[src/rtl/uart_rx_if.sv]
// Bus bundle for uart_rx: register-write config port plus the received-byte/error outputs.
// The receiver connects to the slave modport and the consumer/config master to the master modport.
interface uart_rx_if #(
  parameter int unsigned DATA_BITS = 8
) ();
  logic                 c_valid;
  logic [3:0]           c_addr;
  logic [7:0]           c_data;
  logic                 c_ready;
  logic [DATA_BITS-1:0] out;
  logic                 valid_out;
  logic [1:0]           error;
  logic                 valid_error;

  modport master (
    output c_valid, c_addr, c_data,
    input  c_ready, out, valid_out, error, valid_error
  );

  modport slave (
    input  c_valid, c_addr, c_data,
    output c_ready, out, valid_out, error, valid_error
  );
endinterface

[src/rtl/uart_rx.sv]
// 16x-oversampling UART receiver with programmable stop bits and framing/parity error reporting.
// Parity support is compiled in only when UART_RX_PARITY_EN is defined.
module uart_rx #(
  parameter int unsigned OVERSAMPLE = 16,
  parameter int unsigned DATA_BITS  = 8
) (
  input  logic     clk,
  input  logic     rst,
  input  logic     in,
  uart_rx_if.slave bus
);

  localparam int unsigned TickW = $clog2(OVERSAMPLE);
  localparam int unsigned BitW  = $clog2(DATA_BITS + 1);
  localparam logic [TickW-1:0] TickMid = TickW'(OVERSAMPLE / 2 - 1);
  localparam logic [TickW-1:0] TickEnd = TickW'(OVERSAMPLE - 1);
  localparam logic [BitW-1:0]  LastBit = BitW'(DATA_BITS - 1);

  typedef enum logic [2:0] {StIdle, StStart, StData, StParity, StStop, StDone} state_e;

  state_e               state_q;
  logic [1:0]           sync_q;
  logic                 rx_prev_q;
  logic [TickW-1:0]     tick_q;
  logic [BitW-1:0]      bit_q;
  logic [DATA_BITS-1:0] shift_q;
  logic                 frame_err_q;
  logic                 stop2_q;
  logic [DATA_BITS-1:0] out_q;
  logic                 valid_out_q;
  logic [1:0]           error_q;
  logic                 valid_error_q;
  logic                 rx;
  logic                 c_ready;
  logic                 unused_cfg;
`ifdef UART_RX_PARITY_EN
  logic [1:0]           parity_mode_q;
  logic                 par_err_q;
  logic                 parity_on;

  assign parity_on = ^parity_mode_q;
`endif

  assign rx         = sync_q[1];
  assign c_ready    = (state_q == StIdle);
  assign unused_cfg = ^bus.c_data[7:1];

  assign bus.c_ready     = c_ready;
  assign bus.out         = out_q;
  assign bus.valid_out   = valid_out_q;
  assign bus.error       = error_q;
  assign bus.valid_error = valid_error_q;

  always_ff @(posedge clk) begin
    if (rst) begin
      state_q       <= StIdle;
      sync_q        <= 2'b11;
      rx_prev_q     <= 1'b1;
      tick_q        <= '0;
      bit_q         <= '0;
      shift_q       <= '0;
      frame_err_q   <= 1'b0;
      stop2_q       <= 1'b0;
      out_q         <= '0;
      valid_out_q   <= 1'b0;
      error_q       <= 2'b00;
      valid_error_q <= 1'b0;
`ifdef UART_RX_PARITY_EN
      parity_mode_q <= 2'b00;
      par_err_q     <= 1'b0;
`endif
    end else begin
      sync_q        <= {sync_q[0], in};
      rx_prev_q     <= rx;
      valid_out_q   <= 1'b0;
      valid_error_q <= 1'b0;

      // c_ready is only high in IDLE, so config is frozen for the whole frame.
      if (bus.c_valid && c_ready) begin
        case (bus.c_addr)
`ifdef UART_RX_PARITY_EN
          4'h5:    parity_mode_q <= bus.c_data[1:0];
`endif
          4'h6:    stop2_q <= bus.c_data[0];
          default: ;
        endcase
      end

      if (state_q != StIdle) tick_q <= tick_q + TickW'(1);

      case (state_q)
        StIdle: begin
          tick_q <= '0;
          bit_q  <= '0;
          if (rx_prev_q && !rx) state_q <= StStart;
        end
        StStart: begin
          if (tick_q == TickMid) begin
            tick_q      <= '0;
            bit_q       <= '0;
            frame_err_q <= 1'b0;
`ifdef UART_RX_PARITY_EN
            par_err_q   <= 1'b0;
`endif
            state_q     <= rx ? StIdle : StData;
          end
        end
        StData: begin
          if (tick_q == TickEnd) begin
            tick_q  <= '0;
            shift_q <= {rx, shift_q[DATA_BITS-1:1]};
            if (bit_q == LastBit) begin
              bit_q <= '0;
`ifdef UART_RX_PARITY_EN
              state_q <= parity_on ? StParity : StStop;
`else
              state_q <= StStop;
`endif
            end else begin
              bit_q <= bit_q + BitW'(1);
            end
          end
        end
`ifdef UART_RX_PARITY_EN
        StParity: begin
          // Odd mode (01) wants data^parity == 1, even mode (10) wants 0.
          if (tick_q == TickEnd) begin
            tick_q    <= '0;
            par_err_q <= ((^shift_q) ^ rx) != parity_mode_q[0];
            state_q   <= StStop;
          end
        end
`endif
        StStop: begin
          if (tick_q == TickEnd) begin
            tick_q <= '0;
            if (!rx) frame_err_q <= 1'b1;
            if (stop2_q && bit_q == '0) bit_q <= BitW'(1);
            else state_q <= StDone;
          end
        end
        StDone: begin
          out_q         <= shift_q;
          valid_out_q   <= 1'b1;
`ifdef UART_RX_PARITY_EN
          error_q       <= {par_err_q, frame_err_q};
`else
          error_q       <= {1'b0, frame_err_q};
`endif
          valid_error_q <= 1'b1;
          state_q       <= StIdle;
        end
        default: state_q <= StIdle;
      endcase
    end
  end

endmodule

[src/flat_wrapper.sv]
// flat-port wrapper written by rule: the top's interface ports become plain ports
module uart_rx_flat 
#(
  parameter int unsigned OVERSAMPLE = 16,
  parameter int unsigned DATA_BITS  = 8
)
  (clk, rst, in, bus_c_valid, bus_c_addr, bus_c_data, bus_c_ready, bus_out, bus_valid_out, bus_error, bus_valid_error);
  uart_rx_if #(.DATA_BITS(DATA_BITS)) bus_i ();
  input  logic clk;
  input  logic rst;
  input  logic in;
  input wire logic [$bits(bus_i.c_valid)-1:0] bus_c_valid;
  input wire logic [$bits(bus_i.c_addr)-1:0] bus_c_addr;
  input wire logic [$bits(bus_i.c_data)-1:0] bus_c_data;
  output wire logic [$bits(bus_i.c_ready)-1:0] bus_c_ready;
  output wire logic [$bits(bus_i.out)-1:0] bus_out;
  output wire logic [$bits(bus_i.valid_out)-1:0] bus_valid_out;
  output wire logic [$bits(bus_i.error)-1:0] bus_error;
  output wire logic [$bits(bus_i.valid_error)-1:0] bus_valid_error;
  assign bus_i.c_valid = bus_c_valid;
  assign bus_i.c_addr = bus_c_addr;
  assign bus_i.c_data = bus_c_data;
  assign bus_c_ready = bus_i.c_ready;
  assign bus_out = bus_i.out;
  assign bus_valid_out = bus_i.valid_out;
  assign bus_error = bus_i.error;
  assign bus_valid_error = bus_i.valid_error;
  uart_rx #(.OVERSAMPLE(OVERSAMPLE), .DATA_BITS(DATA_BITS)) u_core (.clk(clk), .rst(rst), .in(in), .bus(bus_i));
endmodule
[config.mk]
export PLATFORM = ihp-sg13g2
export DESIGN_NAME = uart_rx_flat
export DESIGN_NICKNAME = d
export VERILOG_FILES = /design/src/rtl/uart_rx_if.sv /design/src/rtl/uart_rx.sv /design/src/flat_wrapper.sv
export SDC_FILE = /design/constraint.sdc
export NUM_CORES = 1
export LEC_CHECK = 0
export BUFFER_PORTS_ARGS = -buffer_cell sg13g2_buf_1
export CORE_MARGIN = 25
export CORE_UTILIZATION = 25
export CTS_BUF_LIST = sg13g2_buf_4
export CTS_CLUSTER_DIAMETER = 150
export CTS_CLUSTER_SIZE = 7
export DETAILED_ROUTE_END_ITERATION = 7
export HOLD_SLACK_MARGIN = 0.02
export PLACE_DENSITY_LB_ADDON = 0.3
export SYNTH_ARGS = -nofsm -noshare
export SYNTH_HDL_FRONTEND = slang
export SYNTH_SLANG_ARGS = --single-unit
export TNS_END_PERCENT = 100
[constraint.sdc]
create_clock -name clk -period 2 [get_ports clk]
set_input_delay 0.3 -clock clk [delete_from_list [all_inputs] [get_ports clk]]
set_output_delay 0.3 -clock clk [all_outputs]
set_load 0.02 [all_outputs]
==> flow_metrics.py <==
metrics = {
    "setup_path": {
        "critPathLaunchType": "flip-flop",
        "cp.required_ps": 1700,
        "crit_chain": "buf_1, buf_1, nor3_2, buf_1",
        "r2r-end": "u_core.shift_q[2]",
        "r2r_slack_ps": 790,
        "cp-end-kind": "output pin",
        "critPathMaxStageDelay_ps": 190,
        "path_max_fanout": 8,
        "crit_type": "reg -> out",
        "cp.arrival_ps": 1040,
        "reg2reg_depth": 5,
        "cp.buffers_inverters": 3,
        "cpMostUsedCell": "buf_1",
        "cp_top_family": "buffers and inverters",
        "reg2reg_from": "u_core.state_q[0]",
        "slowest_stage": "dfrbpq_1",
    },
    "timing": {
        "hold_viol": 0,
        "relSlewSlack": 0.8671,
        "min_period_over_period": 0.6698,
        "fin_crit_ps": 1340,
        "rsz0062_at_grt": "false",
        "slew_viol_final": 0,
        "worst_pin_slew_ps": 333.2,
        "drv_fanout": 0,
        "worst_hold_slack_ps": 246.7,
        "fmax_mhz": 746.5,
        "setup_viol": 0,
        "fin_skew_ps": 2.777,
        "fin_tns_setup_ps": 0,
    },
    "die": {
        "chipWidth_um": 160.3,
        "core_area_um2": 11580,
        "tap_cells": 0,
        "io_pins": 29,
        "placementRows": 28,
        "die_h_um": 160.3,
        "start_util": 0.2624,
        "dieArea_um2": 25680,
    },
    "route": {
        "wl_metal2_um": 2644,
        "wl_metal4_um": 47,
        "via_count": 1294,
        "drcViolationCount": 0,
        "drtPass1Iterations": 4,
        "antenna_left": 0,
        "route.metal3.wl_um": 2331,
        "totalWireLength_um": 5022,
        "via_per_inst": 5.218,
        "first_iter_violations": 24,
        "wire_per_inst_um": 20.25,
    },
    "finish": {
        "final_area_um2": 3562,
        "diodes": 0,
        "post-route-util": 0.3075,
        "area_delta_synth_final_pct": 17.19,
        "drive_above_1_share": 0.06048,
        "nets": 260,
    },
    "synth": {
        "yosysWarnings": 1,
        "muxShareOfSynthArea": 0.02448,
        "ys_seq_area_frac": 0.5481,
        "synth_xor_area_frac": 0.009552,
        "synth_compound_area_frac": 0.1069,
        "synth_cell_types": 33,
        "synth_comb_area_leader": "simple AND/OR/NAND/NOR gates",
        "syn_area_um2": 3039,
        "ys_ff_latch": 34,
        "post_synth_and_or_nand_nor_area_fraction": 0.2621,
        "netlist_instances": 180,
        "avgSynthCellArea_um2": 16.88,
    },
    "status": {
        "status": "completed",
    },
    "cts": {
        "insertion_delay_ps": 220,
        "clk_path_buf_depth": 2,
        "htreeDepth": 3,
        "cts.clk_slew.worst_paths_ps": 40,
        "cts_tree": "done",
        "postCtsHoldBufs": 0,
        "cts_resized": 0,
        "post_cts.repair.setup_buffers": 0,
        "cts_buffers": 9,
        "cts.sinks": 34,
        "cts_root_buf": "buf_4",
    },
    "placement": {
        "port_buffers": 20,
        "place_area_um2": 3398,
        "hpwl_um": 3830,
        "gp_congestion": 0.5162,
    },
    "job": {
        "drv_cap": 0,
    },
    "power": {
        "power.total_w": 0.001287,
        "power_density_nw_per_um2": 361.4,
        "p_leak_nw": 503.8,
        "ir_drop_uv": 3625,
    },
    "min_path": {
        "hold-path-endpoint": "u_core.sync_q[0]",
        "min_delay_path_depth": 2,
        "hold_class": "in -> reg",
        "hp-start": "in",
    },
    "global_route": {
        "grtUsageTotal": 0.02929,
        "grt_first_pass_wirelength_um": 8316,
        "antenna_found_initial": 0,
        "grt_max_degree": 9,
        "grt_overflow_total": 0,
        "grt_pass1_vias": 1390,
    },
}
==> synth_stat cells, drive strengths merged <==
library cell | number | area [um^2]
buf | 12 | 112.5
nor2b | 2 | 18.14
dfrbpq | 34 | 1666
nand2 | 37 | 268.5
tiehi | 1 | 7.258
xor2 | 1 | 14.52
xnor2 | 1 | 14.52
nand3 | 4 | 36.29
a21oi | 23 | 208.7
nand2b | 7 | 63.50
nand3b | 3 | 38.10
nor3 | 10 | 112.5
and4 | 2 | 29.03
mux2 | 4 | 74.39
nor2 | 9 | 65.32
tielo | 1 | 7.258
or2 | 6 | 56.25
inv | 4 | 21.77
o21ai | 3 | 27.22
a221oi | 1 | 14.52
nor4 | 3 | 32.66
a21o | 5 | 63.50
nand4 | 2 | 21.77
or4 | 3 | 45.36
a22oi | 1 | 10.85
and2 | 1 | 9.072
==> metrics by stage <==
stage	worst slack, ps	std cells
6_report	660.5	248
5_1_grt	554.7	248
4_1_cts	634.4	248
3_5_place_dp	797.7	233
3_3_place_gp	790.7	233
2_1_floorplan	990.6	213
==> layout make-up <==
cell class / count / area (um^2)
clock buffer: 9 / 130.6
inverter: 4 / 21.77
sequential: 34 / 1666
fill: 804 / 8021
tie: 35 / 254.0
timing repair buffer: 32 / 232.2
clock inverter: 6 / 32.66
multi-input combinational: 128 / 1225
==> how the worst max path moves through the flow <==
stage / startpoint / endpoint / slack [ps] / cells after the start
5_1_grt: u_core.state_q[1] / bus_c_ready / 550 / 4
6_report: u_core.state_q[1] / bus_c_ready / 660 / 4
4_1_cts: u_core.state_q[1] / bus_c_ready / 630 / 4
2_1_floorplan: u_core.tick_q[3] / u_core.state_q[2] / 990 / 5
3_5_place_dp: u_core.state_q[0] / u_core.shift_q[2] / 800 / 5
3_3_place_gp: u_core.state_q[0] / u_core.shift_q[5] / 790 / 5
==> sequential cells by signal (all words and copies together) (netlist names) <==
signal and count:
u_core.bus.valid_error 1, u_core.bus.out 8, u_core.bit_q 4, u_core.tick_q 4
u_core.stop2_q 1, u_core.bus.error 1, u_core.frame_err_q 1, u_core.shift_q 8
u_core.rx_prev_q 1, u_core.state_q 3, u_core.sync_q 2
==> layer usage <==
metal,vias up,GRT usage,part of all wire
Metal2,544,0.07014,0.53
Metal3,12,0.04922,0.46
Metal1,738,-,-
Metal5,-,0,0
Metal4,0,0,0.0094
==> layout by cell type (no fill, tap or decap), types with 7 or more instances in the layout <==
master / n
a21oi_1: 23
buf_1: 32
buf_4: 9
dfrbpq_1: 34
inv_1: 10
nand2_1: 37
nand2b_1: 7
nor2_1: 9
nor3_1: 7
tiehi: 34
==> power breakdown <==
group	internal [W]	total, W	switching, W
clock	0.000173	0.000332	0.000158
sequential	0.000917	0.000920	0.00000272
combinational	0.0000118	0.0000350	0.0000232
==> kinds of logic after synthesis <==
kind of cell    Yosys count
buf+inv                  16
other cells               2
flops                    34
simple gates             89
xor+xnor                  2
mux                       4
compound gates           33
No activity file was read; power rests on OpenSTA's default activity.
